--- src/rtl/uart_inst_loader_if.sv ---
// Loader-side bundle: serial line and enable in; instruction-memory write port and status out.
interface uart_inst_loader_if #(parameter int ADDR_W = 8);
  logic              rx;
  logic              en;
  logic              wr_en;
  logic [ADDR_W-1:0] wr_addr;
  logic [31:0]       wr_data;
  logic              busy;
  logic              done;
  logic              frame_err;
  logic              chk_err;

  modport slave  (input rx, en, output wr_en, wr_addr, wr_data, busy, done, frame_err, chk_err);
  modport master (output rx, en, input wr_en, wr_addr, wr_data, busy, done, frame_err, chk_err);
endinterface

--- src/rtl/uart_inst_loader.sv ---
// UART 8N1 program loader: packs bytes big-endian into 32-bit words and writes them to imem.
// Optional trailing XOR checksum byte enabled by defining LOADER_CHECKSUM_EN.
module uart_inst_loader #(
  parameter int CLK_FREQ  = 50000000,
  parameter int BAUD      = 115200,
  parameter int ADDR_W    = 8,
  parameter int NUM_WORDS = 256
) (
  input  logic               clk,
  input  logic               rst,
  uart_inst_loader_if.slave  bus
);
  localparam int CPB  = CLK_FREQ / BAUD;
  localparam int HALF = CPB / 2;
  localparam int CW   = $clog2(CPB + 1);
  localparam int WCW  = $clog2(NUM_WORDS + 1);

  localparam logic [1:0] S_IDLE  = 2'd0;
  localparam logic [1:0] S_START = 2'd1;
  localparam logic [1:0] S_DATA  = 2'd2;
  localparam logic [1:0] S_STOP  = 2'd3;

  logic              r_sync1, r_rx_s;
  logic [1:0]        r_state;
  logic [CW-1:0]     r_cnt;
  logic [2:0]        r_bit;
  logic [7:0]        r_shift;
  logic [1:0]        r_idx;
  logic [23:0]       r_word;
  logic              r_wr_en;
  logic [ADDR_W-1:0] r_addr;
  logic [31:0]       r_wr_data;
  logic [WCW-1:0]    r_wcnt;
  logic              r_done;
  logic              r_ferr;
  logic              w_tick, w_half, w_ck_phase;

`ifdef LOADER_CHECKSUM_EN
  logic [7:0] r_xor;
  logic       r_chk_err;
  assign w_ck_phase  = (r_wcnt == WCW'(NUM_WORDS));
  assign bus.chk_err = r_chk_err;
`else
  assign w_ck_phase  = 1'b0;
  assign bus.chk_err = 1'b0;
`endif

  assign w_tick = (r_cnt == CW'(CPB - 1));
  assign w_half = (r_cnt == CW'(HALF - 1));

  always_ff @(posedge clk or negedge rst) begin
    if (!rst) begin
      r_sync1 <= 1'b1;
      r_rx_s  <= 1'b1;
    end else begin
      r_sync1 <= bus.rx;
      r_rx_s  <= r_sync1;
    end
  end

  always_ff @(posedge clk or negedge rst) begin
    if (!rst) begin
      r_state   <= S_IDLE;
      r_cnt     <= '0;
      r_bit     <= '0;
      r_shift   <= '0;
      r_idx     <= '0;
      r_word    <= '0;
      r_wr_en   <= 1'b0;
      r_addr    <= '0;
      r_wr_data <= '0;
      r_wcnt    <= '0;
      r_done    <= 1'b0;
      r_ferr    <= 1'b0;
`ifdef LOADER_CHECKSUM_EN
      r_xor     <= '0;
      r_chk_err <= 1'b0;
`endif
    end else begin
      r_wr_en <= 1'b0;
      // Dropping en abandons the frame and any partial word, but keeps the address.
      if (!bus.en) begin
        r_state <= S_IDLE;
        r_idx   <= '0;
      end else begin
        case (r_state)
          S_IDLE: if (!r_rx_s && !r_done) begin
            r_state <= S_START;
            r_cnt   <= '0;
          end
          S_START: if (w_half) begin
            r_cnt   <= '0;
            r_bit   <= '0;
            r_state <= r_rx_s ? S_IDLE : S_DATA;
          end else r_cnt <= r_cnt + CW'(1);
          S_DATA: if (w_tick) begin
            r_cnt   <= '0;
            r_shift <= {r_rx_s, r_shift[7:1]};
            r_bit   <= r_bit + 3'd1;
            if (r_bit == 3'd7) r_state <= S_STOP;
          end else r_cnt <= r_cnt + CW'(1);
          S_STOP: if (w_tick) begin
            r_state <= S_IDLE;
            r_cnt   <= '0;
            if (!r_rx_s) begin
              r_ferr <= 1'b1;
              r_idx  <= '0;
            end else if (w_ck_phase) begin
`ifdef LOADER_CHECKSUM_EN
              r_done    <= 1'b1;
              r_chk_err <= (r_shift != r_xor);
`endif
            end else begin
              r_idx <= r_idx + 2'd1;
              case (r_idx)
                2'd0: r_word[23:16] <= r_shift;
                2'd1: r_word[15:8]  <= r_shift;
                2'd2: r_word[7:0]   <= r_shift;
                default: begin
                  r_wr_en   <= 1'b1;
                  r_wr_data <= {r_word, r_shift};
`ifdef LOADER_CHECKSUM_EN
                  r_xor <= r_xor ^ r_word[23:16] ^ r_word[15:8] ^ r_word[7:0] ^ r_shift;
`endif
                end
              endcase
            end
          end else r_cnt <= r_cnt + CW'(1);
          default: r_state <= S_IDLE;
        endcase
      end

      if (r_wr_en) begin
        r_addr <= r_addr + ADDR_W'(1);
        r_wcnt <= r_wcnt + WCW'(1);
`ifndef LOADER_CHECKSUM_EN
        if (r_wcnt == WCW'(NUM_WORDS - 1)) r_done <= 1'b1;
`endif
      end
    end
  end

  assign bus.wr_en     = r_wr_en;
  assign bus.wr_addr   = r_addr;
  assign bus.wr_data   = r_wr_data;
  assign bus.busy      = (r_state != S_IDLE) || (r_idx != 2'd0);
  assign bus.done      = r_done;
  assign bus.frame_err = r_ferr;
endmodule

--- src/flat_wrapper.sv ---
// flat-port wrapper written by rule: the top's interface ports become plain ports
module uart_inst_loader_flat 
#(
  parameter int CLK_FREQ  = 50000000,
  parameter int BAUD      = 115200,
  parameter int ADDR_W    = 8,
  parameter int NUM_WORDS = 256
)
  (clk, rst, bus_rx, bus_en, bus_wr_en, bus_wr_addr, bus_wr_data, bus_busy, bus_done, bus_frame_err, bus_chk_err);
  uart_inst_loader_if #(.ADDR_W(ADDR_W)) bus_i ();
  input  logic clk;
  input  logic rst;
  input wire logic [$bits(bus_i.rx)-1:0] bus_rx;
  input wire logic [$bits(bus_i.en)-1:0] bus_en;
  output wire logic [$bits(bus_i.wr_en)-1:0] bus_wr_en;
  output wire logic [$bits(bus_i.wr_addr)-1:0] bus_wr_addr;
  output wire logic [$bits(bus_i.wr_data)-1:0] bus_wr_data;
  output wire logic [$bits(bus_i.busy)-1:0] bus_busy;
  output wire logic [$bits(bus_i.done)-1:0] bus_done;
  output wire logic [$bits(bus_i.frame_err)-1:0] bus_frame_err;
  output wire logic [$bits(bus_i.chk_err)-1:0] bus_chk_err;
  assign bus_i.rx = bus_rx;
  assign bus_i.en = bus_en;
  assign bus_wr_en = bus_i.wr_en;
  assign bus_wr_addr = bus_i.wr_addr;
  assign bus_wr_data = bus_i.wr_data;
  assign bus_busy = bus_i.busy;
  assign bus_done = bus_i.done;
  assign bus_frame_err = bus_i.frame_err;
  assign bus_chk_err = bus_i.chk_err;
  uart_inst_loader #(.CLK_FREQ(CLK_FREQ), .BAUD(BAUD), .ADDR_W(ADDR_W), .NUM_WORDS(NUM_WORDS)) u_core (.clk(clk), .rst(rst), .bus(bus_i));
endmodule
--- config.mk ---
export PLATFORM = ihp-sg13g2
export DESIGN_NAME = uart_inst_loader_flat
export DESIGN_NICKNAME = d
export VERILOG_FILES = /design/src/rtl/uart_inst_loader_if.sv /design/src/rtl/uart_inst_loader.sv /design/src/flat_wrapper.sv
export SDC_FILE = /design/constraint.sdc
export NUM_CORES = 1
export LEC_CHECK = 0
export BUFFER_PORTS_ARGS = -buffer_cell sg13g2_buf_1
export CORE_MARGIN = 24
export CORE_UTILIZATION = 62
export DETAILED_ROUTE_END_ITERATION = 10
export PLACE_DENSITY = 0.87
export SYNTH_ARGS = -nofsm -noshare
export SYNTH_HDL_FRONTEND = slang
export SYNTH_SLANG_ARGS = --single-unit
--- constraint.sdc ---
create_clock -name clk -period 2.2 [get_ports clk]
set_input_delay 0.44 -clock clk [delete_from_list [all_inputs] [get_ports clk]]
set_output_delay 0.44 -clock clk [all_outputs]
set_load 0.1 [all_outputs]
==> flow_summary.yaml, run 1 <==
floorplan:
  die-area_sq_um: 25700
  tap_cells: 0
  die_boundary_height_um: 160
  std_cell_rows: 29
  pin_count: 49
  die_width_um: 160
  design.core.area_sq_um: 12300
  floorplan.initialDensity_pct: 63.6
synthesis:
  yosysSeqAreaShare_pct: 63.8
  synthesis.area_per_instance_sq_um: 23.8
  synth.cell_area_sq_um: 7830
  yosys_warnings: 1
  synth.net_count: 333
  ys.flop_type: "dfrbpq_1"
  synth_cells: 329
  number_of_unique_standard_cell_types_used_by_synthesis: 31
  ys_ff_latch: 102
global_route:
  grt.overflow.total: 0
  total_routing_usage_reported_by_global_routing_pct: 6.42
  antenna_found_initial: 0
  global_route_wire_length_before_repair_um: 18600
  grt_start_max_net_pins: 17
  grt_pass1_vias: 2738
cts:
  htreeDepth: 4
  ctsRootBufferMaster: "buf_4"
  post_cts_repair_resize_count: 0
  clock_sink_count: 102
  worst_skew_pair.late_latency_ns: 0.34
  worst_setup_hold_path_clk_slew_ns: 0.04
  cts_max_path_buffers: 2
  post-cts-setup-buffers: 0
  tritoncts.num_buffers: 17
  cts_tree: "done"
  cts-hold-fix-buffers: 0
routing:
  avgViaCountPerCell: 6.34
  detail_route.wirelength_um: 11700
  metal3_wirelength_um: 4800
  detail_route.wl_per_cell_um: 28.0
  drc: 0
  metal4_length_um: 173
  detailroute.via_count: 2650
  dr.first_iter.drc_count: 157
  drt.antenna.violating_nets: 0
  detail_route.wirelength.metal2_um: 6730
  detailed_router_iteration_count_before_antenna_repair: 4
worst_hold_path:
  holdPathEnd: "u_core.r_rx_s$_DFF_PN1_"
  hold_start: "u_core.r_sync1$_DFF_PN1_"
  holdCritPathClass: "register to register"
  worstHoldPathCells: 0
placed_design:
  detailedPlace.worstSlack_ns: 0.496
  buffer_ports.inserted: 47
  gp_routability_congestion: 0.501
  placed_cell_area_sq_um: 8210
  hpwlAfterDp_um: 8870
power:
  vdd.ir_drop.worst_mv: 4.05
  power_density_nw_per_um2: 418
  total_leakage_power_nw: 284
status:
  outcome: "finished, violations left"
  violations: "fanout limit"
cells_and_area:
  highest_count_cells_in_the_layout_ignoring_fill_and_taps: "dfrbpq_1 (102), buf_1 (77), mux2_1 (66), inv_1 (21), nand2_1 (21)"
  mostFrequentLayoutCell: "dfrbpq_1"
  postLayoutCellArea_sq_um: 8650
  diodes: 0
  drive_above_1_share_pct: 5.02
  post-route-util_pct: 70.3
  area_overhead_of_the_layout_relative_to_synthesis_pct: 10.5
  nets: 414
worst_setup_path:
  end_kind: "output port"
  crit_path_class: "register to output port"
  crit_required_ns: 1.76
  critPathMaxFanout: 8
  ff2ff_setup_slack_ns: 0.49
  reg2reg_depth: 7
  critical_path_arrival_ns: 1.37
  rr_startpoint: "u_core.r_cnt[4]$_DFFE_PN0P_"
  worstSetupStartpoint: "u_core.r_state[1]$_DFFE_PN0P_"
  regToRegEndpoint: "u_core.bus.wr_data[0]$_DFFE_PN0P_"
  critical_path.startpoint_type: "register"
sta:
  clock_skew_ns: 0.00719
  max_clock_freq_ghz: 0.553
  final_period_minus_worst_setup_slack_ns: 1.81
  rsz0062_at_grt: "no"
  setup_total_negative_slack_ns: 0
  slew_headroom_pct: 80.6
  finalMaxSlewViolations: 0
  whs_ns: 0.203
  number_of_hold_violations_in_the_final_report: 0
  final-setup-viol-count: 0
  timing.final.ws_setup_ns: 0.391
  tightestPinTransition_ns: 0.486
  final.period_utilization_pct: 82.2
  fanout_violations: 1
flow_run:
  drv_cap: 0
-- state kept, by name (all words and copies together) (netlist names) --
| register | flops |
|---|---|
| u_core.bus.done | 1 |
| u_core.bus.frame_err | 1 |
| u_core.bus.wr_addr | 8 |
| u_core.bus.wr_data | 32 |
| u_core.bus.wr_en | 1 |
| u_core.r_bit | 3 |
| u_core.r_cnt | 9 |
| u_core.r_idx | 2 |
| u_core.r_rx_s | 1 |
| u_core.r_shift | 8 |
| u_core.r_state | 2 |
| u_core.r_sync1 | 1 |
| u_core.r_wcnt | 9 |
| u_core.r_word | 24 |
-- critical path: stages (launching register included) --
cell	delay [ns]
dfrbpq_1	0.23
nor2_1	0.30
nand3_1	0.17
buf_1	0.32
-- layout make-up --
class,instances,area (sq um)
tie,1,7.26
multi-input combinational,199,2580
fill,513,3660
clock buffer,17,392
inverter,11,59.9
timing repair buffer,78,568
sequential,102,5000
clock inverter,10,54.4
-- stage by stage --
step | power (W) | instances
6_report | 0.00361 | 418
5_1_grt | 0.00371 | 418
4_1_cts | 0.00363 | 418
3_5_place_dp | 0.00264 | 391
3_3_place_gp | 0.00263 | 391
2_1_floorplan | 0.00260 | 329
-- power by group --
group	total, W	switching [W]	internal [W]
sequential	0.00253	0.0000107	0.00251
clock	0.00100	0.000441	0.000563
combinational	0.0000847	0.0000608	0.0000239
total	0.00361	0.000513	0.00310
-- logic make-up after synthesis --
family,count (synthesis),synth area share (%)
buf+inv,27,3.20
mux,66,15.3
compound gates,30,3.92
flops,102,63.8
xor+xnor,17,3.15
simple gates,86,10.5
other cells,1,0.0927
-- Yosys cell counts (all sizes together), types with 4 or more instances --
cell | count | area share, %
dfrbpq | 102 | 64
nor2 | 8 | 0.74
xor2 | 7 | 1.3
inv | 11 | 0.76
xnor2 | 10 | 1.9
nor2b | 4 | 0.56
buf | 16 | 2.4
mux2 | 66 | 15
nand2 | 21 | 1.9
nand3 | 15 | 1.7
nor3 | 4 | 0.46
a21o | 8 | 1.3
a21oi | 6 | 0.70
o21ai | 15 | 1.7
nand4 | 11 | 1.5
nand3b | 4 | 0.65
-- per-layer routing --
layer / share of wire [%] / up-vias / track usage (%)
Metal1: - / 1415 / -
Metal2: 58 / 1191 / 17.4
Metal3: 41 / 44 / 9.25
Metal4: 1.5 / 0 / 0
Metal5: 0 / - / 0
-- how the worst max path moves through the flow --
stage                     cells after the start                           endpoint  slack [ns]
after global placement                        8  u_core.bus.wr_data[9]$_DFFE_PN0P_        0.54
after CTS                                     3                           bus_busy        0.37
after floorplan                               3                           bus_busy        0.57
after global routing                          3                           bus_busy        0.26
final                                         3                           bus_busy        0.39
after detailed placement                      8  u_core.bus.wr_data[8]$_DFFE_PN0P_        0.50
No activity file was read; power rests on OpenSTA's default activity.
==> run 2, diff against run 1 <==
CORE_UTILIZATION = 57   (was 62)
PLACE_DENSITY = 0.81   (was 0.87)
clock period = 1.8 ns   (was 2.2 ns; I/O delays follow)
==> run 2 against run 1 <==
Against the previous run: the run still ends with fanout limit unresolved; clock skew up 0.0053 ns; largest power group unchanged; non-clock buffer count rose by 2; first-iteration DRC count down 32%.
==> flow_summary.yaml, run 2 (synthesis results as in run 1) <==
status:
  outcome: "finished, violations left"
  violations: "fanout limit"
power:
  power_dissipated_by_switching_net_loads_w: 0.000632
  swShare_pct: 14.3
  internal_power_w: 0.00379
  power_density_nw_per_um2: 510
  vdd.ir_drop.worst_mv: 5.24
  combPwrFrac_pct: 2.4
  total_leakage_power_nw: 344
  power.clock.fraction_pct: 27.9
  pwr-share-seq_pct: 69.8
cts:
  cts-hold-fix-buffers: 0
  htreeDepth: 4
  clock_sink_count: 102
  ctsRootBufferMaster: "buf_4"
  cts_tree: "done"
  cts_max_path_buffers: 2
  post_cts_repair_resize_count: 0
  tritoncts.num_buffers: 17
  worst_setup_hold_path_clk_slew_ns: 0.04
  post-cts-setup-buffers: 0
  worst_skew_pair.late_latency_ns: 0.35
cells_and_area:
  drive_above_1_share_pct: 5.24
  area_overhead_of_the_layout_relative_to_synthesis_pct: 10.7
  highest_count_cells_in_the_layout_ignoring_fill_and_taps: "dfrbpq_1 (102), buf_1 (78), mux2_1 (66), inv_1 (21), nand2_1 (21)"
  mostFrequentLayoutCell: "dfrbpq_1"
  diodes: 0
  flip_flop_count_of_the_largest_register_all_copies_and_words_added: 32
  nets: 416
sta:
  fanout_violations: 1
  whs_ns: 0.131
  timing.final.ws_setup_ns: 0.255
  final_period_minus_worst_setup_slack_ns: 1.55
  setup_total_negative_slack_ns: 0
  clock_skew_ns: 0.0125
  final-setup-viol-count: 0
  slew_headroom_pct: 82.5
  number_of_hold_violations_in_the_final_report: 0
  max_clock_freq_ghz: 0.647
  tightestPinTransition_ns: 0.439
  finalMaxSlewViolations: 0
  final.period_utilization_pct: 85.9
  rsz0062_at_grt: "no"
worst_hold_path:
  holdCritPathClass: "input pin to register"
  worstHoldPathCells: 2
routing:
  detailroute.via_count: 2680
  detail_route.wl_per_cell_um: 28.0
  detailed_router_iteration_count_before_antenna_repair: 4
  drt.antenna.violating_nets: 0
  drc: 0
  dr.first_iter.drc_count: 106
  avgViaCountPerCell: 6.38
  detail_route.wirelength_um: 11800
placed_design:
  gp_routability_congestion: 0.479
  detailedPlace.worstSlack_ns: 0.211
  hpwlAfterDp_um: 9050
  buffer_ports.inserted: 47
worst_setup_path:
  critPathCapture: "u_core.bus.wr_data[6]$_DFFE_PN0P_"
  regToRegEndpoint: "u_core.bus.wr_data[6]$_DFFE_PN0P_"
  critical_path.startpoint_type: "register"
  ff2ff_setup_slack_ns: 0.25
  end_kind: "register"
  critPathMaxFanout: 8
  worstSetupStartpoint: "u_core.r_cnt[5]$_DFFE_PN0P_"
  reg2reg_depth: 7
  crit_path_class: "register to register"
  crit_required_ns: 2.03
  rr_startpoint: "u_core.r_cnt[5]$_DFFE_PN0P_"
  critical_path_arrival_ns: 1.77
floorplan:
  std_cell_rows: 30
  die-area_sq_um: 27300
  floorplan.initialDensity_pct: 59.0
  die_boundary_height_um: 165
  design.core.area_sq_um: 13300
  die_width_um: 165
  tap_cells: 0
  pin_count: 49
global_route:
  grt_start_max_net_pins: 17
  grt_pass1_vias: 2800
  total_routing_usage_reported_by_global_routing_pct: 6.22
  antenna_found_initial: 0
  grt.overflow.total: 0
  global_route_wire_length_before_repair_um: 18900
flow_run:
  drv_cap: 0
==> run 2: cell types whose count changed in the layout (fill, tap and decap cells not counted), sizes merged <==
cell  change
buf       +2
==> run 2: layout make-up <==
type	count	area, sq um
flip-flops and latches	102	5000
inverters	11	59.9
clock inverters	10	54.4
fillers	588	4610
clock buffers	17	392
tie cells	1	7.26
multi-input cells	199	2580
repair buffers	80	584
==> run 2: how the worst min path moves through the flow <==
stage,from,to
after floorplan,u_core.r_sync1$_DFF_PN1_,u_core.r_rx_s$_DFF_PN1_
after global placement,u_core.r_sync1$_DFF_PN1_,u_core.r_rx_s$_DFF_PN1_
after detailed placement,u_core.r_sync1$_DFF_PN1_,u_core.r_rx_s$_DFF_PN1_
after CTS,bus_rx,u_core.r_sync1$_DFF_PN1_
after global routing,bus_rx,u_core.r_sync1$_DFF_PN1_
final,bus_rx,u_core.r_sync1$_DFF_PN1_
==> run 2: through the flow <==
step / util, % / total power, W / area [sq um] / instances
after floorplan: - / 0.00318 / 7830 / 329
after global placement: 61.9 / 0.00322 / 8220 / 393
after detailed placement: 61.9 / 0.00323 / 8220 / 393
after CTS: 65.3 / 0.00444 / 8670 / 420
after global routing: 65.3 / 0.00454 / 8670 / 420
final: 65.3 / 0.00442 / 8670 / 420
==> run 2: routing by layer <==
layer	vias up	routed length [um]	global-route usage, %
Metal1	1407	-	-
Metal2	1224	6400	15.9
Metal3	49	5170	9.65
Metal4	0	202	0.0337
Metal5	-	0	0
==> run 2: power groups by stage <==
stage               registers [W]  logic [W]  clock network (W)
finish                    0.00309   0.000104            0.00123
global route              0.00309   0.000116            0.00133
CTS                       0.00309   0.000105            0.00125
detailed placement        0.00312   0.000104                  0
global placement          0.00312   0.000101                  0
floorplan                 0.00312  0.0000621                  0
==> run 2: critical path: stages, from the launching register on <==
cell and delay [ns]:
dfrbpq_1 0.25, nor2b_2 0.16, and4_1 0.26, and3_1 0.16, nand3_1 0.08, buf_2 0.15, buf_1 0.20, mux2_1 0.18
==> run 3, diff against run 2 <==
CORE_UTILIZATION = 52   (was 57)
PLACE_DENSITY = 0.78   (was 0.81)
TNS_END_PERCENT = 30   (was not set)
clock period = 1.4 ns   (was 1.8 ns; I/O delays follow)
==> run 3 against run 2 <==
Against the previous run: the run still ends with fanout limit unresolved; worst setup slack worse by 0.21 ns; design area up 3.1%; first-iteration DRC count up 3.8%; global-route usage fell by 0.38 points; combinational power up 54%; die area rose by 6.8%; clock skew fell by 0.0054 ns; non-clock buffer count up 19; wire length is 1.8% higher; cell count increased by 4.5%; critical endpoint is now bus_busy.
==> flow_summary.yaml, run 3 (synthesis results as in run 1) <==
worst_setup_path:
  crit_path_class: "register to output port"
  ff2ff_setup_slack_ns: 0.09
  end_kind: "output port"
  crit_path_cell_trace: "nor2_2 > nand3_1 > buf_4"
  worstSetupStartpoint: "u_core.r_state[1]$_DFFE_PN0P_"
  critical_path.startpoint_type: "register"
  reg2reg_depth: 6
  critical_path.max_stage_delay_ns: 0.23
  crit_required_ns: 1.12
  critical_path_cell_with_the_highest_stage_delay: "dfrbpq_1"
  regToRegEndpoint: "u_core.r_word[0]$_DFFE_PN0P_"
  critPathMaxFanout: 8
  critical_path_arrival_ns: 1.08
  rr_startpoint: "u_core.r_cnt[5]$_DFFE_PN0P_"
floorplan:
  tap_cells: 0
  floorplan.initialDensity_pct: 54.6
  die-area_sq_um: 29100
  pin_count: 49
  die_width_um: 171
  design.core.area_sq_um: 14300
  die_boundary_height_um: 171
  std_cell_rows: 31
cells_and_area:
  nets: 435
  highest_count_cells_in_the_layout_ignoring_fill_and_taps: "dfrbpq_1 (102), buf_1 (79), mux2_1 (66), inv_1 (21), nand2_1 (21)"
  area_overhead_of_the_layout_relative_to_synthesis_pct: 14.1
  mostFrequentLayoutCell: "dfrbpq_1"
  drive_above_1_share_pct: 9.57
  post-route-util_pct: 62.3
  flip_flop_count_of_the_largest_register_all_copies_and_words_added: 32
  fin_cells: 439
  multiInputGateArea_sq_um: 2590
  register_area_sq_um: 5000
  diodes: 0
  filler_cells: 669
cts:
  clock_sink_count: 102
  worst_skew_pair.late_latency_ns: 0.34
  htreeDepth: 4
  worst_setup_hold_path_clk_slew_ns: 0.04
  ctsRootBufferMaster: "buf_4"
  post-cts-setup-buffers: 0
  cts_tree: "done"
  cts_max_path_buffers: 2
  tritoncts.num_buffers: 17
  cts-hold-fix-buffers: 0
  post_cts_repair_resize_count: 0
worst_hold_path:
  holdPathEnd: "u_core.r_sync1$_DFF_PN1_"
  hold_start: "bus_rx"
  worstHoldPathCells: 2
  holdCritPathClass: "input pin to register"
global_route:
  grt_start_max_net_pins: 17
  grt_pass1_vias: 2892
  grt.overflow.total: 0
  total_routing_usage_reported_by_global_routing_pct: 5.84
  global_route_wire_length_before_repair_um: 19100
  antenna_found_initial: 0
placed_design:
  hpwlAfterDp_um: 9270
  buffer_ports.inserted: 47
  place_inst: 412
  gp_routability_congestion: 0.521
routing:
  detailed_router_iteration_count_before_antenna_repair: 4
  drc: 0
  drt.antenna.violating_nets: 0
  dr.first_iter.drc_count: 110
  detail_route.wl_per_cell_um: 27.3
  avgViaCountPerCell: 6.10
  detailroute.via_count: 2677
  detail_route.wirelength_um: 12000
status:
  violations: "fanout limit"
  outcome: "finished, violations left"
sta:
  whs_ns: 0.0470
  clock_skew_ns: 0.00714
  fanout_violations: 1
  rsz0062_at_grt: "yes"
  slew_headroom_pct: 82.0
  final-setup-viol-count: 0
  final_period_minus_worst_setup_slack_ns: 1.36
  max_clock_freq_ghz: 0.735
  final.period_utilization_pct: 97.1
  number_of_hold_violations_in_the_final_report: 0
  tightestPinTransition_ns: 0.452
  finalMaxSlewViolations: 0
power:
  vdd.ir_drop.worst_mv: 8.38
  power_density_nw_per_um2: 638
  total_leakage_power_nw: 396
flow_run:
  drv_cap: 0
[run 3: how the worst max path moves through the flow]
stage               slack [ns]                           end
finish                    0.04                      bus_busy
floorplan                 0.02                      bus_busy
global placement          0.10  u_core.r_word[7]$_DFFE_PN0P_
CTS                      0.002                      bus_busy
global route             -0.03                      bus_busy
detailed placement        0.09  u_core.r_word[0]$_DFFE_PN0P_
[run 3: area by class of cell]
class | count | area share [%]
clock buffer | 17 | 4.38
clock inverter | 10 | 0.609
inverter | 11 | 0.670
multi-input combinational | 199 | 28.9
sequential | 102 | 55.9
tie | 1 | 0.0812
timing repair buffer | 99 | 9.40
[run 3: routing by layer]
layer   vias up  part of all wire (%)  wire length, um  GRT usage, %
Metal4        2                   1.5              180         0.109
Metal2     1190                    55             6540          14.8
Metal5        -                  0.13               15             0
Metal1     1455                     -                -             -
Metal3       30                    44             5250          9.07
[run 3: power breakdown]
part	switching (W)	total [W]	internal [W]
clock	0.000692	0.00158	0.000884
sequential	0.0000106	0.00396	0.00395
combinational	0.000108	0.000160	0.0000524
[run 3: per-stage QoR]
stage,setup TNS [ns],setup slack (ns),power (W),instance area [sq um]
after global routing,-0.0275,-0.0275,0.00586,8940
after detailed placement,0,0.0883,0.00417,8480
after floorplan,0,0.0245,0.00409,7830
after CTS,0,0.00235,0.00573,8920
final,0,0.0402,0.00570,8940
after global placement,0,0.101,0.00416,8460
[run 3: critical path, delay by kind of cell (launching register included)]
family | cells | cell delay (ns)
simple gates | 2 | 0.33
flops | 1 | 0.23
buf+inv | 1 | 0.18
